<file path="src/rtl/mem_access_pkg.sv">
// Shared definitions for the memory-access stage: op codes, request lengths,
// FSM state encodings and small op-classification helpers.
package mem_access_pkg;

  localparam int DATA_W = 32;

  typedef enum logic [3:0] {
    OP_NONE = 4'd0,
    OP_LB   = 4'd1,
    OP_LH   = 4'd2,
    OP_LW   = 4'd3,
    OP_LBU  = 4'd4,
    OP_LHU  = 4'd5,
    OP_SB   = 4'd6,
    OP_SH   = 4'd7,
    OP_SW   = 4'd8
  } mem_op_e;

  typedef enum logic [1:0] {
    LEN_BYTE = 2'd0,
    LEN_HALF = 2'd1,
    LEN_WORD = 2'd2
  } req_len_e;

  typedef enum logic [1:0] {
    ST_IDLE = 2'd0,
    ST_WAIT = 2'd1,
    ST_DONE = 2'd2
  } state_e;

  function automatic logic is_store(input logic [3:0] op);
    return (op == OP_SB) || (op == OP_SH) || (op == OP_SW);
  endfunction

  function automatic logic [1:0] op_len(input logic [3:0] op);
    case (op)
      OP_LB, OP_LBU, OP_SB: return LEN_BYTE;
      OP_LH, OP_LHU, OP_SH: return LEN_HALF;
      default:              return LEN_WORD;
    endcase
  endfunction

  // Only the bytes covered by the access length reach the memory controller.
  function automatic logic [DATA_W-1:0] store_wdata(input logic [3:0] op,
                                                    input logic [DATA_W-1:0] data);
    case (op)
      OP_SB:   return {24'd0, data[7:0]};
      OP_SH:   return {16'd0, data[15:0]};
      default: return data;
    endcase
  endfunction

  function automatic logic misaligned(input logic [3:0] op, input logic [1:0] addr_lo);
    case (op)
      OP_LH, OP_LHU, OP_SH: return addr_lo[0];
      OP_LW, OP_SW:         return |addr_lo;
      default:              return 1'b0;
    endcase
  endfunction

endpackage

</file>
<file path="src/rtl/mem_access_load_ext.sv">
// Combinational load extension: selects byte/half/word from returned data and
// sign- or zero-extends it according to the load op.
module mem_load_ext
  import mem_access_pkg::*;
(
  input  logic [3:0]        op,
  input  logic [DATA_W-1:0] rdata,
  output logic [DATA_W-1:0] data
);

  logic signed [7:0]        byte_s;
  logic signed [15:0]       half_s;
  logic signed [DATA_W-1:0] byte_ext;
  logic signed [DATA_W-1:0] half_ext;

  always_comb begin
    byte_s   = rdata[7:0];
    half_s   = rdata[15:0];
    byte_ext = DATA_W'(byte_s);
    half_ext = DATA_W'(half_s);
    data     = rdata;
    case (op)
      OP_LB:   data = byte_ext;
      OP_LH:   data = half_ext;
      OP_LBU:  data = {24'd0, rdata[7:0]};
      OP_LHU:  data = {16'd0, rdata[15:0]};
      default: data = rdata;
    endcase
  end

endmodule

</file>
<file path="src/rtl/mem_access.sv">
// Memory-access pipeline stage: issues load/store requests to memctrl and stalls
// the pipe until the ack. Define MEM_MISALIGN_CHK_EN to trap misaligned accesses.
module mem_access
  import mem_access_pkg::*;
(
  input  logic              clk_in,
  input  logic              rst_in,
  input  logic              rdy_in,
  input  logic [4:0]        ex_reg_addr,
  input  logic [DATA_W-1:0] ex_reg_data,
  input  logic              ex_if_write,
  input  logic [3:0]        ex_mem_op,
  input  logic [DATA_W-1:0] ex_mem_addr,
  input  logic [DATA_W-1:0] ex_store_data,
  output logic [4:0]        mem_reg_addr,
  output logic [DATA_W-1:0] mem_reg_data,
  output logic              if_write,
  output logic              mem_stall_req,
  output logic              mc_req_valid,
  output logic              mc_req_we,
  output logic [1:0]        mc_req_len,
  output logic [DATA_W-1:0] mc_req_addr,
  output logic [DATA_W-1:0] mc_req_wdata,
  input  logic              mc_ack,
  input  logic [DATA_W-1:0] mc_rdata,
  output logic              misalign_err
);

  state_e            state;
  state_e            state_next;
  logic              mem_op_act;
  logic              store_op;
  logic              bad_align;
  logic [4:0]        res_addr;
  logic [DATA_W-1:0] res_data;
  logic              res_we;
  logic [DATA_W-1:0] load_data;

  assign mem_op_act = (ex_mem_op != OP_NONE);
  assign store_op   = is_store(ex_mem_op);

  mem_load_ext u_load_ext (
    .op    (ex_mem_op),
    .rdata (mc_rdata),
    .data  (load_data)
  );

`ifdef MEM_MISALIGN_CHK_EN
  assign bad_align = misaligned(ex_mem_op, ex_mem_addr[1:0]);

  always_ff @(posedge clk_in or posedge rst_in) begin
    if (rst_in) begin
      misalign_err <= 1'b0;
    end else if (rdy_in && (state == ST_IDLE) && mem_op_act && bad_align) begin
      misalign_err <= 1'b1;
    end
  end
`else
  assign bad_align    = 1'b0;
  assign misalign_err = 1'b0;
`endif

  always_ff @(posedge clk_in or posedge rst_in) begin
    if (rst_in) begin
      state <= ST_IDLE;
    end else if (rdy_in) begin
      state <= state_next;
    end
  end

  // Result latch: captured on ack in WAIT, or cleared when a misaligned op is trapped.
  always_ff @(posedge clk_in or posedge rst_in) begin
    if (rst_in) begin
      res_addr <= '0;
      res_data <= '0;
      res_we   <= 1'b0;
    end else if (rdy_in) begin
      if ((state == ST_IDLE) && mem_op_act && bad_align) begin
        res_addr <= '0;
        res_data <= '0;
        res_we   <= 1'b0;
      end else if ((state == ST_WAIT) && mc_ack) begin
        res_addr <= store_op ? 5'd0 : ex_reg_addr;
        res_data <= store_op ? '0 : load_data;
        res_we   <= store_op ? 1'b0 : ex_if_write;
      end
    end
  end

  always_comb begin
    state_next    = state;
    mem_stall_req = mem_op_act && (state != ST_DONE) && !rst_in;
    mc_req_valid  = (state == ST_WAIT);
    mc_req_we     = store_op;
    mc_req_len    = op_len(ex_mem_op);
    mc_req_addr   = ex_mem_addr;
    mc_req_wdata  = store_wdata(ex_mem_op, ex_store_data);
    mem_reg_addr  = '0;
    mem_reg_data  = '0;
    if_write      = 1'b0;

    case (state)
      ST_IDLE: if (mem_op_act) state_next = bad_align ? ST_DONE : ST_WAIT;
      ST_WAIT: if (mc_ack) state_next = ST_DONE;
      ST_DONE: state_next = ST_IDLE;
      default: state_next = ST_IDLE;
    endcase

    // Non-memory ops bypass the FSM entirely; memory ops expose the latched result in DONE.
    if (!mem_op_act) begin
      mem_reg_addr = ex_reg_addr;
      mem_reg_data = ex_reg_data;
      if_write     = ex_if_write;
    end else if (state == ST_DONE) begin
      mem_reg_addr = res_addr;
      mem_reg_data = res_data;
      if_write     = res_we;
    end
  end

endmodule

</file>
<file path="config.mk">
export PLATFORM = asap7
export DESIGN_NAME = mem_access
export DESIGN_NICKNAME = d
export VERILOG_FILES = /design/src/rtl/mem_access_pkg.sv /design/src/rtl/mem_access_load_ext.sv /design/src/rtl/mem_access.sv
export SDC_FILE = /design/constraint.sdc
export NUM_CORES = 1
export LEC_CHECK = 0
export ABC_AREA = 1
export BUFFER_PORTS_ARGS = -buffer_cell BUFx2_ASAP7_75t_R
export CELL_PAD_IN_SITES_DETAIL_PLACEMENT = 1
export CELL_PAD_IN_SITES_GLOBAL_PLACEMENT = 2
export CORE_ASPECT_RATIO = 0.9
export CORE_MARGIN = 1
export CORE_UTILIZATION = 27
export CORNER = TC
export CTS_BUF_LIST = BUFx2_ASAP7_75t_R
export CTS_CLUSTER_SIZE = 10
export DETAILED_ROUTE_END_ITERATION = 6
export MAX_ROUTING_LAYER = M5
export PLACE_DENSITY = 0.94
export SLEW_MARGIN = 30
export SYNTH_ARGS = -nofsm -noshare
export SYNTH_HDL_FRONTEND = slang
export SYNTH_SLANG_ARGS = --single-unit
</file>
<file path="constraint.sdc">
# times in ps, capacitances in fF
create_clock -name clk_in -period 650 [get_ports clk_in]
set_input_delay 65 -clock clk_in [delete_from_list [all_inputs] [get_ports clk_in]]
set_output_delay 65 -clock clk_in [all_outputs]
set_load 2 [all_outputs]
</file>
==> implementation parameters, run 1 <==
Parameter                              Value

Global routing
  Global-route wire length before repair    1900 um
  Combined global-route utilization of all metal layers    8.37%
  Vias in the first global route    3828
  Maximum number of pins on one net before global-route repair    51
  Aggregate global routing overflow    0

Timing
  Final Hold Slack    18.1 ps
  Setup repair after global routing missed its margin    false
  Aggregate negative setup slack    0 ps
  Peak Freq    2360 MHz
  Transition time of the tightest slew-check pin    147 ps
  Total count of max-transition violations in the final report    0
  Final Skew    4.27 ps
  Max-slew headroom    54.1%
  Minimum period implied by the final worst setup slack    423 ps
  Endpoints failing hold    0
  Part of the cycle the worst path needs    65.1%
  Setup-failing EPs final    0

Cells and area
  Number of fill cells in the layout    1065
  Antenna diode count    0
  NumNets Final    652
  Layout overhead on the synthesized area    26.3%
  Area of combinational cells with multiple inputs    25.2 um^2
  Ratio of cells with drive above 1 in the final layout    48.3%
  Sequential standard cell area    15.2 um^2

Clocking
  TritonCTS sink count    40
  Cts repair resizes    0
  Maximum number of buffers from clock root to sink    2
  H-tree level count    2
  Total setup buffers inserted after CTS    0
  Num CTS Buffers    5
  Clock tree root buffer cell    BUFx2_ASAP7_75t_R
  Clock tree from TritonCTS    done
  Hold buffer count at CTS    0
  Reg clk slew, reported paths    40 ps
  Clock network latency to the later pin of the worst-skew pair    54 ps

Synth
  Netlist Area Pre-Place    47.2 um^2
  Average cell area after synthesis    0.134 um^2
  Ranking of synthesized cells by instance count    BUFx2_ASAP7_75t_R (50), DFFASRHQNx1_ASAP7_75t_R (40), AO21x1_ASAP7_75t_R (35), NOR3x1_ASAP7_75t_R (33), OAI21x1_ASAP7_75t_R (30)
  Portion of the post-synthesis area used by sequential elements    32.1%
  Share of synthesized flip-flops with an asynchronous set or reset    100%
  Number of instances in the synthesized netlist    353
  Most instantiated flip-flop cell in the synthesis netlist    DFFASRHQNx1_ASAP7_75t_R
  Yosys top cell area share    32.1%
  Most repeated cell in the gate-level netlist after synthesis    BUFx2_ASAP7_75t_R
  Top cells by area in the synthesized netlist    DFFASRHQNx1_ASAP7_75t_R (32%), NOR3x1_ASAP7_75t_R (11%), BUFx2_ASAP7_75t_R (7.7%), OAI21x1_ASAP7_75t_R (7.4%), AO21x1_ASAP7_75t_R (6.5%)
  Number of synthesized register bits    40
  Post-synth top area cell    DFFASRHQNx1_ASAP7_75t_R
  Distinct cell type count after synthesis    29
  Warnings from Yosys    1

Detailed routing
  Vias per cell    6.19
  Drt drc    0
  Violation count after the first detailed-route iteration    72
  Highest signal layer in the routed design    M5
  Drt total wl    1240 um
  Length of routed wiring on M2    448 um
  Wire length on M3    531 um
  Average routed wire per standard cell    2.06 um
  DRT antenna net count    0
  M4 routed WL    171 um
  Initial DRT Pass Iterations    3
  Via Count    3731

Pwr
  Maximum resistive drop on vdd    0.00106 V
  Leakage power figure    44.2 nW
  Power density over the cells    5510 nW/um^2

Floorplan
  Num ports    250
  Area enclosed by the die boundary    232 um^2
  Starting utilization of the core area    27.4%
  Width of the die    15.9 um
  Placeable core region    172 um^2
  Total number of placement rows    46
  Die Height    14.5 um

Critical path
  FF-to-FF End    res_data[4]$_DFFE_PP0P_
  Element type at the critical path end    primary output
  Number of cells on the worst reg-to-reg path    7
  Type of origin of the critical path    input port
  Data arrival time at the worst-slack endpoint    358 ps
  Startpoint-to-endpoint class of the critical path    in2out
  Crit path max fanout    50
  Launching point of the worst reg2reg path    state[0]$_DFFE_PP0P_
  Worst endpoint required time    585 ps
  Flop-to-flop setup slack    274 ps

Place
  DP Wirelength    996 um
  Placer Congestion    0.623
  IO buf count    168

Min path
  Worst Hold Class    in2reg
  Start point of the worst min-delay path    mc_rdata[0]
  Capture endpoint of the worst hold path    res_data[0]$_DFFE_PP0P_
  Worst hold path depth    3

Outcome
  Status    finished clean

Job
  Maximum capacitance violations    0
==> stage by stage <==
stage	cell area, um^2	setup WS (ps)	util, %	total power, mW	cells
global route	59.6	219	34.6	0.342	603
global placement	58.8	253	34.1	0.293	593
CTS	59.6	234	34.6	0.331	603
finish	59.6	227	34.6	0.329	603
detailed placement	59.1	248	34.3	0.299	595
floorplan	48.9	340	-	0.269	392
==> placed cells by master, fill, tap and decap left out <==
cell type                count
BUFx3_ASAP7_75t_R            3
NOR2x2_ASAP7_75t_R           4
OR3x1_ASAP7_75t_R            6
AOI21x1_ASAP7_75t_R         23
INVx2_ASAP7_75t_R            5
INVx1_ASAP7_75t_R           23
OAI22x1_ASAP7_75t_R         14
TIELOx1_ASAP7_75t_R          1
NAND2x2_ASAP7_75t_R          3
NAND3x1_ASAP7_75t_R          5
AO21x1_ASAP7_75t_R          35
BUFx2_ASAP7_75t_R          173
NOR3x1_ASAP7_75t_R          33
OA21x2_ASAP7_75t_R           1
AOI211x1_ASAP7_75t_R         2
TIEHIx1_ASAP7_75t_R         40
OR2x2_ASAP7_75t_R           24
AND2x4_ASAP7_75t_R           2
NAND2x1_ASAP7_75t_R          6
AND2x2_ASAP7_75t_R          27
DFFASRHQNx1_ASAP7_75t_R     40
OAI21x1_ASAP7_75t_R         30
BUFx6f_ASAP7_75t_R           4
INVx3_ASAP7_75t_R            1
NOR2x1_ASAP7_75t_R           5
AND3x1_ASAP7_75t_R           1
==> how the worst max path moves through the flow <==
| stage | start | endpoint | slack, ps |
|---|---|---|---|
| 2_1_floorplan | rst_in | mem_stall_req | 340 |
| 3_3_place_gp | ex_mem_op[3] | mem_reg_data[9] | 253 |
| 3_5_place_dp | ex_mem_op[3] | mem_reg_data[25] | 248 |
| 4_1_cts | state[1]$_DFFE_PP0P_ | mem_reg_data[25] | 234 |
| 5_1_grt | state[1]$_DFFE_PP0P_ | mem_reg_data[25] | 219 |
| 6_report | ex_mem_op[3] | mem_reg_data[15] | 227 |
==> registers in the layout, indices dropped and copies added, names as in the netlist <==
name and flops:
res_data 32, res_addr 5, state 2, res_we 1
==> cells by family (layout without fill, tap and decap cells) <==
logic type	count (synthesis)	in the layout	synth area share [%]
AOI/OAI and AO/OA	105	105	24.9
buffers and inverters	90	209	14.4
other	2	41	0.185
and+or+nand+nor	116	116	28.5
DFF	40	40	32.1
==> power by group <==
group	internal [mW]	switching [mW]	total, mW
combinational	0.0760	0.0741	0.150
clock	0.00906	0.0248	0.0338
sequential	0.115	0.0296	0.145
total	0.200	0.128	0.329
==> metal layers <==
layer  GRT usage [%]  vias up
M5              2.98        0
M3              11.9      252
M1                 -     1405
M4              3.62      158
M2              13.3     1916
M7                 -        -
M6                 -        0
==> area by class of cell <==
class	count	area share (%)
Clock buffer	5	0.611
Tie cell	41	3.01
Clock inverter	3	0.293
Tap cell	92	4.50
Timing Repair Buffer	175	22.0
Inverter	26	2.00
Sequential cell	40	25.4
Multi-Input combinational cell	221	42.2
==> worst max-delay path: stages <==
cell and delay, ps:
BUFx2_ASAP7_75t_R 26, NOR2x2_ASAP7_75t_R 23, AND2x2_ASAP7_75t_R 65, BUFx6f_ASAP7_75t_R 54
NOR3x1_ASAP7_75t_R 30, AO21x1_ASAP7_75t_R 27, BUFx2_ASAP7_75t_R 23
(Power assumes the default switching activity.)
==> run 2: changes to the inputs <==
--- a/config.mk
+++ b/config.mk
@@ -5,19 +5,19 @@
 export SDC_FILE = /design/constraint.sdc
 export NUM_CORES = 1
 export LEC_CHECK = 0
-export ABC_AREA = 1
+export ABC_AREA = 0
 export BUFFER_PORTS_ARGS = -buffer_cell BUFx2_ASAP7_75t_R
 export CELL_PAD_IN_SITES_DETAIL_PLACEMENT = 1
 export CELL_PAD_IN_SITES_GLOBAL_PLACEMENT = 2
 export CORE_ASPECT_RATIO = 0.9
 export CORE_MARGIN = 1
-export CORE_UTILIZATION = 27
+export CORE_UTILIZATION = 24
 export CORNER = TC
 export CTS_BUF_LIST = BUFx2_ASAP7_75t_R
 export CTS_CLUSTER_SIZE = 10
 export DETAILED_ROUTE_END_ITERATION = 6
 export MAX_ROUTING_LAYER = M5
-export PLACE_DENSITY = 0.94
+export PLACE_DENSITY = 0.9
 export SLEW_MARGIN = 30
 export SYNTH_ARGS = -nofsm -noshare
 export SYNTH_HDL_FRONTEND = slang
==> constraint.sdc (replaced) <==
# times in ps, capacitances in fF
create_clock -name clk_in -period 420 [get_ports clk_in]
set_input_delay 42 -clock clk_in [delete_from_list [all_inputs] [get_ports clk_in]]
set_output_delay 42 -clock clk_in [all_outputs]
set_load 2 [all_outputs]
==> implementation parameters, run 2 <==
Parameter                              Value

Global routing
  Vias in the first global route    3943 (was 3828)
  Global-route wire length before repair    1960 um (was 1900 um)
  Combined global-route utilization of all metal layers    8.12% (was 8.37%)
  Maximum number of pins on one net before global-route repair    41 (was 51)
  Aggregate global routing overflow    0 (unchanged)

Timing
  Aggregate negative setup slack    0 ps (unchanged)
  Total count of max-transition violations in the final report    0 (unchanged)
  Setup-failing EPs final    0 (unchanged)
  Endpoints failing hold    0 (unchanged)
  Peak Freq    2740 MHz
  Minimum period implied by the final worst setup slack    365 ps
  Transition time of the tightest slew-check pin    175 ps (was 147 ps)
  Part of the cycle the worst path needs    86.8%
  Setup repair after global routing missed its margin    false (unchanged)
  Max-slew headroom    45.3% (was 54.1%)
  Final Hold Slack    5.32 ps (was 18.1 ps)
  Final Skew    4.77 ps (was 4.27 ps)

Clocking
  Num CTS Buffers    5 (unchanged)
  Reg clk slew, reported paths    39 ps (was 40 ps)
  H-tree level count    2 (unchanged)
  Clock tree root buffer cell    BUFx2_ASAP7_75t_R (unchanged)
  Total setup buffers inserted after CTS    0 (unchanged)
  TritonCTS sink count    40 (unchanged)
  Clock network latency to the later pin of the worst-skew pair    55 ps (was 54 ps)
  Maximum number of buffers from clock root to sink    2 (unchanged)
  Clock tree from TritonCTS    done (unchanged)

Floorplan
  Area enclosed by the die boundary    244 um^2 (was 232 um^2)
  Die Height    14.9 um (was 14.5 um)
  Starting utilization of the core area    24.5% (was 27.4%)
  Placeable core region    182 um^2 (was 172 um^2)
  Num ports    250 (unchanged)
  Width of the die    16.4 um (was 15.9 um)
  Total number of placement rows    47 (was 46)

Pwr
  Power density over the cells    8310 nW/um^2 (was 5510 nW/um^2)
  Total power consumption of the routed design    480 uW (was 329 uW)
  Leakage power figure    44.4 nW (was 44.2 nW)
  Maximum resistive drop on vdd    0.00156 V (was 0.00106 V)

Synth
  Share of synthesized flip-flops with an asynchronous set or reset    100% (unchanged)
  Number of synthesized register bits    40 (unchanged)
  Simple-gate portion of the synthesized area    18.7% (was 28.5%)
  Most repeated cell in the gate-level netlist after synthesis    BUFx2_ASAP7_75t_R (unchanged)
  Most instantiated flip-flop cell in the synthesis netlist    DFFASRHQNx1_ASAP7_75t_R (unchanged)
  Post-synthesis share of cell area spent on xor and xnor gates    0.721% (was 0%)
  Dominant combinational cell family by area after synthesis    compound AO/OA/AOI/OAI gates (was simple AND/OR/NAND/NOR gates)
  Fraction of the mapped netlist area in compound gates    27.8% (was 24.9%)
  Ranking of synthesized cells by instance count    BUFx2_ASAP7_75t_R (58), AO21x1_ASAP7_75t_R (57), AND3x1_ASAP7_75t_R (55), INVx1_ASAP7_75t_R (47), DFFASRHQNx1_ASAP7_75t_R (40) (was BUFx2_ASAP7_75t_R (50), DFFASRHQNx1_ASAP7_75t_R (40), AO21x1_ASAP7_75t_R (35), NOR3x1_ASAP7_75t_R (33), OAI21x1_ASAP7_75t_R (30))
  Synthesized-area fraction occupied by adder cells    0% (unchanged)
  Portion of the post-synthesis area used by sequential elements    34.1% (was 32.1%)
  Top cells by area in the synthesized netlist    DFFASRHQNx1_ASAP7_75t_R (34%), AO21x1_ASAP7_75t_R (11%), AND3x1_ASAP7_75t_R (11%), BUFx2_ASAP7_75t_R (9.5%), OAI22x1_ASAP7_75t_R (7.9%) (was DFFASRHQNx1_ASAP7_75t_R (32%), NOR3x1_ASAP7_75t_R (11%), BUFx2_ASAP7_75t_R (7.7%), OAI21x1_ASAP7_75t_R (7.4%), AO21x1_ASAP7_75t_R (6.5%))
  Distinct cell type count after synthesis    25 (was 29)
  Average cell area after synthesis    0.120 um^2 (was 0.134 um^2)
  Number of instances in the synthesized netlist    372 (was 353)
  Warnings from Yosys    1 (unchanged)
  Yosys top cell area share    34.1% (was 32.1%)
  Post-synth top area cell    DFFASRHQNx1_ASAP7_75t_R (unchanged)
  Netlist Area Pre-Place    44.5 um^2 (was 47.2 um^2)

Critical path
  Crit path max fanout    39 (was 50)
  Flop-to-flop setup slack    143 ps (was 274 ps)
  Launch point of the worst path    state[1]$_DFFE_PP0P_ (was ex_mem_op[3])
  Worst endpoint required time    378 ps (was 585 ps)
  FF-to-FF End    res_addr[2]$_DFFE_PP0P_ (was res_data[4]$_DFFE_PP0P_)
  CP Cell Sequence    INVx1 > AND2x2 > AND3x1 > AO21x1 > BUFx2 (was BUFx2 > NOR2x2 > AND2x2 > BUFx6f > NOR3x1 > AO21x1 > BUFx2)
  Startpoint-to-endpoint class of the critical path    reg2out (was in2out)
  Type of origin of the critical path    flop (was input port)
  Last element of the critical path    mem_reg_data[18] (was mem_reg_data[15])
  Element type at the critical path end    primary output (unchanged)
  Logic depth of the worst setup path including buffers    5 (was 7)
  Number of cells on the worst reg-to-reg path    5 (was 7)
  Launching point of the worst reg2reg path    state[0]$_DFFE_PP0P_ (unchanged)
  Max incr delay on CP    81 ps (was 65 ps)
  Slowest stage cell, crit path    AND2x2_ASAP7_75t_R (unchanged)
  Cell class contributing the biggest share of worst-path delay    simple AND/OR/NAND/NOR gates (unchanged)
  Data arrival time at the worst-slack endpoint    323 ps (was 358 ps)
  Worst Path Buf+Inv    2 (was 3)

Detailed routing
  Via Count    3917 (was 3731)
  DRT antenna net count    0 (unchanged)
  Vias per cell    6.16 (was 6.19)
  Drt total wl    1300 um (was 1240 um)
  Drt drc    0 (unchanged)
  Violation count after the first detailed-route iteration    47 (was 72)
  Initial DRT Pass Iterations    3 (unchanged)
  Average routed wire per standard cell    2.04 um (was 2.06 um)

Cells and area
  Ratio of cells with drive above 1 in the final layout    44.8% (was 48.3%)
  Highest-count cells in the layout ignoring fill and taps    BUFx2_ASAP7_75t_R (196), AO21x1_ASAP7_75t_R (57), AND3x1_ASAP7_75t_R (55) (was BUFx2_ASAP7_75t_R (173), DFFASRHQNx1_ASAP7_75t_R (40), TIEHIx1_ASAP7_75t_R (40))
  Max FFs per register    32 (unchanged)
  Most frequent standard cell in the layout excluding fill and tap cells    BUFx2_ASAP7_75t_R (unchanged)
  Layout overhead on the synthesized area    30.0% (was 26.3%)
  NumNets Final    683 (was 652)
  Number of fill cells in the layout    1125 (was 1065)
  Regs by FF count    res_data (32), res_addr (5), state (2) (unchanged)
  Register bank with the most flops    res_data (unchanged)
  Antenna diode count    0 (unchanged)

Min path
  Worst Hold Class    in2reg (unchanged)
  Start point of the worst min-delay path    mc_rdata[8] (was mc_rdata[0])

Outcome
  Status    finished clean (unchanged)

Job
  Maximum capacitance violations    0 (unchanged)

Place
  DP Wirelength    996 um (about the same)
  IO buf count    168 (unchanged)
  Placer Congestion    0.585 (was 0.623)
[run 2: tightest hold or removal path, stage by stage]
cell                 delay (ps)
BUFx2_ASAP7_75t_R            16
AOI21x1_ASAP7_75t_R          12
OAI22x1_ASAP7_75t_R          10
[run 2: timing repair]
action                    CTS  global route
hold endpoints to repair   13            10
hold buffers               13            10
gates resized for setup     0             0
[run 2: kinds of logic (layout without fill, tap and decap cells)]
family                 Yosys count  count (layout)
buffers and inverters          121             252
AO/OA/AOI/OAI                  115             115
AND/OR/NAND/NOR                 92              92
flip-flops                      40              40
other                            2              41
XOR/XNOR                         2               2
[run 2: worst min-delay path by stage]
stage               slack, ps                  endpoint  cells past startpoint
finish                      5   res_data[8]$_DFFE_PP0P_                      3
global route              0.9   res_data[8]$_DFFE_PP0P_                      3
CTS                       0.2  res_data[26]$_DFFE_PP0P_                      3
detailed placement         57  res_data[23]$_DFFE_PP0P_                      1
global placement           57  res_data[15]$_DFFE_PP0P_                      1
floorplan                  49  res_data[15]$_DFFE_PP0P_                      2
[run 2: through the flow]
step                      worst slack, ps  cells  area, um^2  utilization [%]
after global routing                 37.3    636        57.8             31.8
final                                55.4    636        57.8             31.8
after detailed placement             99.2    605        55.6             30.6
after floorplan                       157    411        46.2                -
after global placement                108    605        55.6             30.6
after CTS                            52.8    626        57.1             31.4
[run 2: final cells by class]
class,count,area [um^2],share of cell area [%]
Tap cell,94,2.74,4.74
Inverter,49,2.22,3.83
Tie cell,41,1.79,3.10
Multi-Input combinational cell,209,21.0,36.3
Clock buffer,5,0.365,0.630
Clock inverter,3,0.219,0.378
Sequential cell,40,15.2,26.2
Timing Repair Buffer,195,14.3,24.8
[run 2: layer usage]
metal	track usage [%]	wire length, um
M2	13.3	471
M3	11.7	588
M4	2.26	123
M5	3.47	113
M6	-	0
M7	-	0
[run 2: report_power, final]
group,internal (mW),total (mW),switching (mW)
clock network,0.0151,0.0542,0.0391
logic,0.103,0.213,0.110
registers,0.180,0.213,0.0327
total,0.299,0.480,0.182
==> run 3: changes to the inputs <==
--- a/config.mk
+++ b/config.mk
@@ -17,7 +17,7 @@
 export CTS_CLUSTER_SIZE = 10
 export DETAILED_ROUTE_END_ITERATION = 6
 export MAX_ROUTING_LAYER = M5
-export PLACE_DENSITY = 0.9
+export PLACE_DENSITY_LB_ADDON = 0.05
 export SLEW_MARGIN = 30
 export SYNTH_ARGS = -nofsm -noshare
 export SYNTH_HDL_FRONTEND = slang
==> implementation parameters, run 3 (synthesized netlist as in run 2, its figures left out) <==
Parameter                              Value

Cells and area
  Layout overhead on the synthesized area    30.2% (was 30.0%)
  Max FFs per register    32 (unchanged)
  Highest-count cells in the layout ignoring fill and taps    BUFx2_ASAP7_75t_R (197), AO21x1_ASAP7_75t_R (57), AND3x1_ASAP7_75t_R (55) (was BUFx2_ASAP7_75t_R (196), AO21x1_ASAP7_75t_R (57), AND3x1_ASAP7_75t_R (55))
  Regs by FF count    res_data (32), res_addr (5), state (2) (unchanged)
  Ratio of cells with drive above 1 in the final layout    44.9% (was 44.8%)
  Antenna diode count    0 (unchanged)
  NumNets Final    684 (was 683)
  Register bank with the most flops    res_data (unchanged)
  Most frequent standard cell in the layout excluding fill and tap cells    BUFx2_ASAP7_75t_R (unchanged)

Min path
  Capture endpoint of the worst hold path    res_data[8]$_DFFE_PP0P_ (unchanged)
  Worst hold path depth    3 (unchanged)
  Worst Hold Class    in2reg (unchanged)
  Start point of the worst min-delay path    mc_rdata[8] (unchanged)

Global routing
  Combined global-route utilization of all metal layers    8.81% (was 8.12%)
  Global-route wire length before repair    2090 um (was 1960 um)
  Maximum number of pins on one net before global-route repair    41 (unchanged)
  Vias in the first global route    3968 (was 3943)
  Aggregate global routing overflow    0 (unchanged)

Clocking
  Num CTS Buffers    5 (unchanged)
  Clock network latency to the later pin of the worst-skew pair    58 ps (was 55 ps)
  H-tree level count    2 (unchanged)
  Reg clk slew, reported paths    40 ps (was 39 ps)
  Total setup buffers inserted after CTS    0 (unchanged)
  Clock tree root buffer cell    BUFx2_ASAP7_75t_R (unchanged)
  TritonCTS sink count    40 (unchanged)
  Maximum number of buffers from clock root to sink    2 (unchanged)
  Clock tree from TritonCTS    done (unchanged)

Floorplan
  Width of the die    16.4 um (unchanged)
  Total number of placement rows    47 (unchanged)
  Area enclosed by the die boundary    244 um^2 (unchanged)
  Placeable core region    182 um^2 (unchanged)
  Die Height    14.9 um (unchanged)
  Starting utilization of the core area    24.5% (unchanged)
  Num ports    250 (unchanged)

Critical path
  Element type at the critical path end    primary output (unchanged)
  Number of cells on the worst reg-to-reg path    5 (unchanged)
  Launching point of the worst reg2reg path    state[0]$_DFFE_PP0P_ (unchanged)
  Worst endpoint required time    378 ps (about the same)
  FF-to-FF End    res_data[7]$_DFFE_PP0P_ (was res_addr[2]$_DFFE_PP0P_)
  Flop-to-flop setup slack    140 ps (was 143 ps)
  Startpoint-to-endpoint class of the critical path    reg2out (unchanged)
  Type of origin of the critical path    flop (unchanged)
  Data arrival time at the worst-slack endpoint    330 ps (was 323 ps)
  Crit path max fanout    39 (unchanged)

Detailed routing
  Wire length on M3    595 um (was 588 um)
  Vias per cell    6.14 (was 6.16)
  Length of routed wiring on M2    521 um (was 471 um)
  Violation count after the first detailed-route iteration    66 (was 47)
  Drt total wl    1350 um (was 1300 um)
  Initial DRT Pass Iterations    2 (was 3)
  Via Count    3914 (was 3917)
  Average routed wire per standard cell    2.12 um (was 2.04 um)
  Highest signal layer in the routed design    M5 (unchanged)
  Drt drc    0 (unchanged)
  DRT antenna net count    0 (unchanged)
  M4 routed WL    102 um (was 123 um)

Timing
  Crit path setup slack, layout    47.8 ps (was 55.4 ps)
  Setup repair after global routing missed its margin    false (unchanged)
  Total count of max-transition violations in the final report    0 (unchanged)
  Final Skew    6.07 ps (was 4.77 ps)
  Peak Freq    2690 MHz (was 2740 MHz)
  Part of the cycle the worst path needs    88.6% (was 86.8%)
  Endpoints failing hold    0 (unchanged)
  Minimum period implied by the final worst setup slack    372 ps (was 365 ps)
  Transition time of the tightest slew-check pin    177 ps (was 175 ps)
  Setup-failing EPs final    0 (unchanged)
  Max-slew headroom    44.6% (was 45.3%)
  Aggregate negative setup slack    0 ps (unchanged)

Pwr
  Power density over the cells    8300 nW/um^2 (was 8310 nW/um^2)
  Total power consumption of the routed design    481 uW (was 480 uW)
  Maximum resistive drop on vdd    0.00144 V (was 0.00156 V)
  Leakage power figure    44.6 nW (was 44.4 nW)

Place
  IO buf count    168 (unchanged)
  Placer Congestion    0.568 (was 0.585)
  DP Wirelength    1010 um (was 996 um)
  Worst slack at placement    102 ps (was 99.2 ps)

Outcome
  Status    finished clean (unchanged)

Job
  Maximum capacitance violations    0 (unchanged)
==> run 3: cell types whose count changed in the layout (fill, tap and decap cells not counted) <==
| cell | previous run | this run |
|---|---|---|
| INVx3_ASAP7_75t_R | 5 | 2 |
| INVx4_ASAP7_75t_R | 0 | 1 |
| INVx2_ASAP7_75t_R | 1 | 2 |
| BUFx3_ASAP7_75t_R | 3 | 4 |
| BUFx2_ASAP7_75t_R | 196 | 197 |
==> run 3: worst max-delay path, stage by stage (launching register included) <==
cell	delay, ps
DFFASRHQNx1_ASAP7_75t_R	80
INVx1_ASAP7_75t_R	23
AND2x2_ASAP7_75t_R	80
AND3x1_ASAP7_75t_R	41
AO21x1_ASAP7_75t_R	18
BUFx2_ASAP7_75t_R	21
==> run 3: per-stage QoR <==
stage	cells	area (um^2)	util (%)	hold slack (ps)
2_1_floorplan	411	46.2	-	49.4
3_3_place_gp	606	55.7	30.6	57.0
3_5_place_dp	606	55.7	30.6	57.2
4_1_cts	634	57.7	31.8	0.655
5_1_grt	637	57.9	31.9	0.249
6_report	637	57.9	31.9	5.82
==> run 3: area by class of cell <==
class / count / area (um^2)
fill: 1169 / 124
clock inverter: 2 / 0.146
multi-input combinational: 209 / 21.0
tie: 41 / 1.79
inverter: 49 / 2.22
timing repair buffer: 196 / 14.4
sequential: 40 / 15.2
clock buffer: 6 / 0.437
tap: 94 / 2.74
==> run 3: where the power goes <==
part	internal [mW]	switching, mW
Sequential	0.180	0.0315
Clock	0.0162	0.0398
Combinational	0.103	0.110
==> run 3: worst max-delay path by stage <==
stage / from / end / slack [ps] / cells after the start
after CTS: state[1]$_DFFE_PP0P_ / mem_reg_data[12] / 46 / 5
after detailed placement: ex_mem_op[2] / res_data[11]$_DFFE_PP0P_ / 102 / 6
after floorplan: state[1]$_DFFE_PP0P_ / mem_reg_data[16] / 157 / 6
after global routing: state[1]$_DFFE_PP0P_ / mem_reg_data[5] / 30 / 5
after global placement: ex_mem_op[2] / res_data[12]$_DFFE_PP0P_ / 107 / 6
final: state[1]$_DFFE_PP0P_ / mem_reg_data[20] / 48 / 5
==> run 3: layer usage <==
| layer | vias up | GRT usage, % |
|---|---|---|
| M7 | - | - |
| M6 | 0 | - |
| M5 | 0 | 4.26 |
| M4 | 178 | 2.52 |
| M3 | 240 | 12.2 |
| M2 | 1992 | 14.5 |
| M1 | 1504 | - |
==> run 3: repair_timing <==
action	CTS	global route
hold buffers	20	3
resized for setup	0	0
hold endpoints to repair	20	3
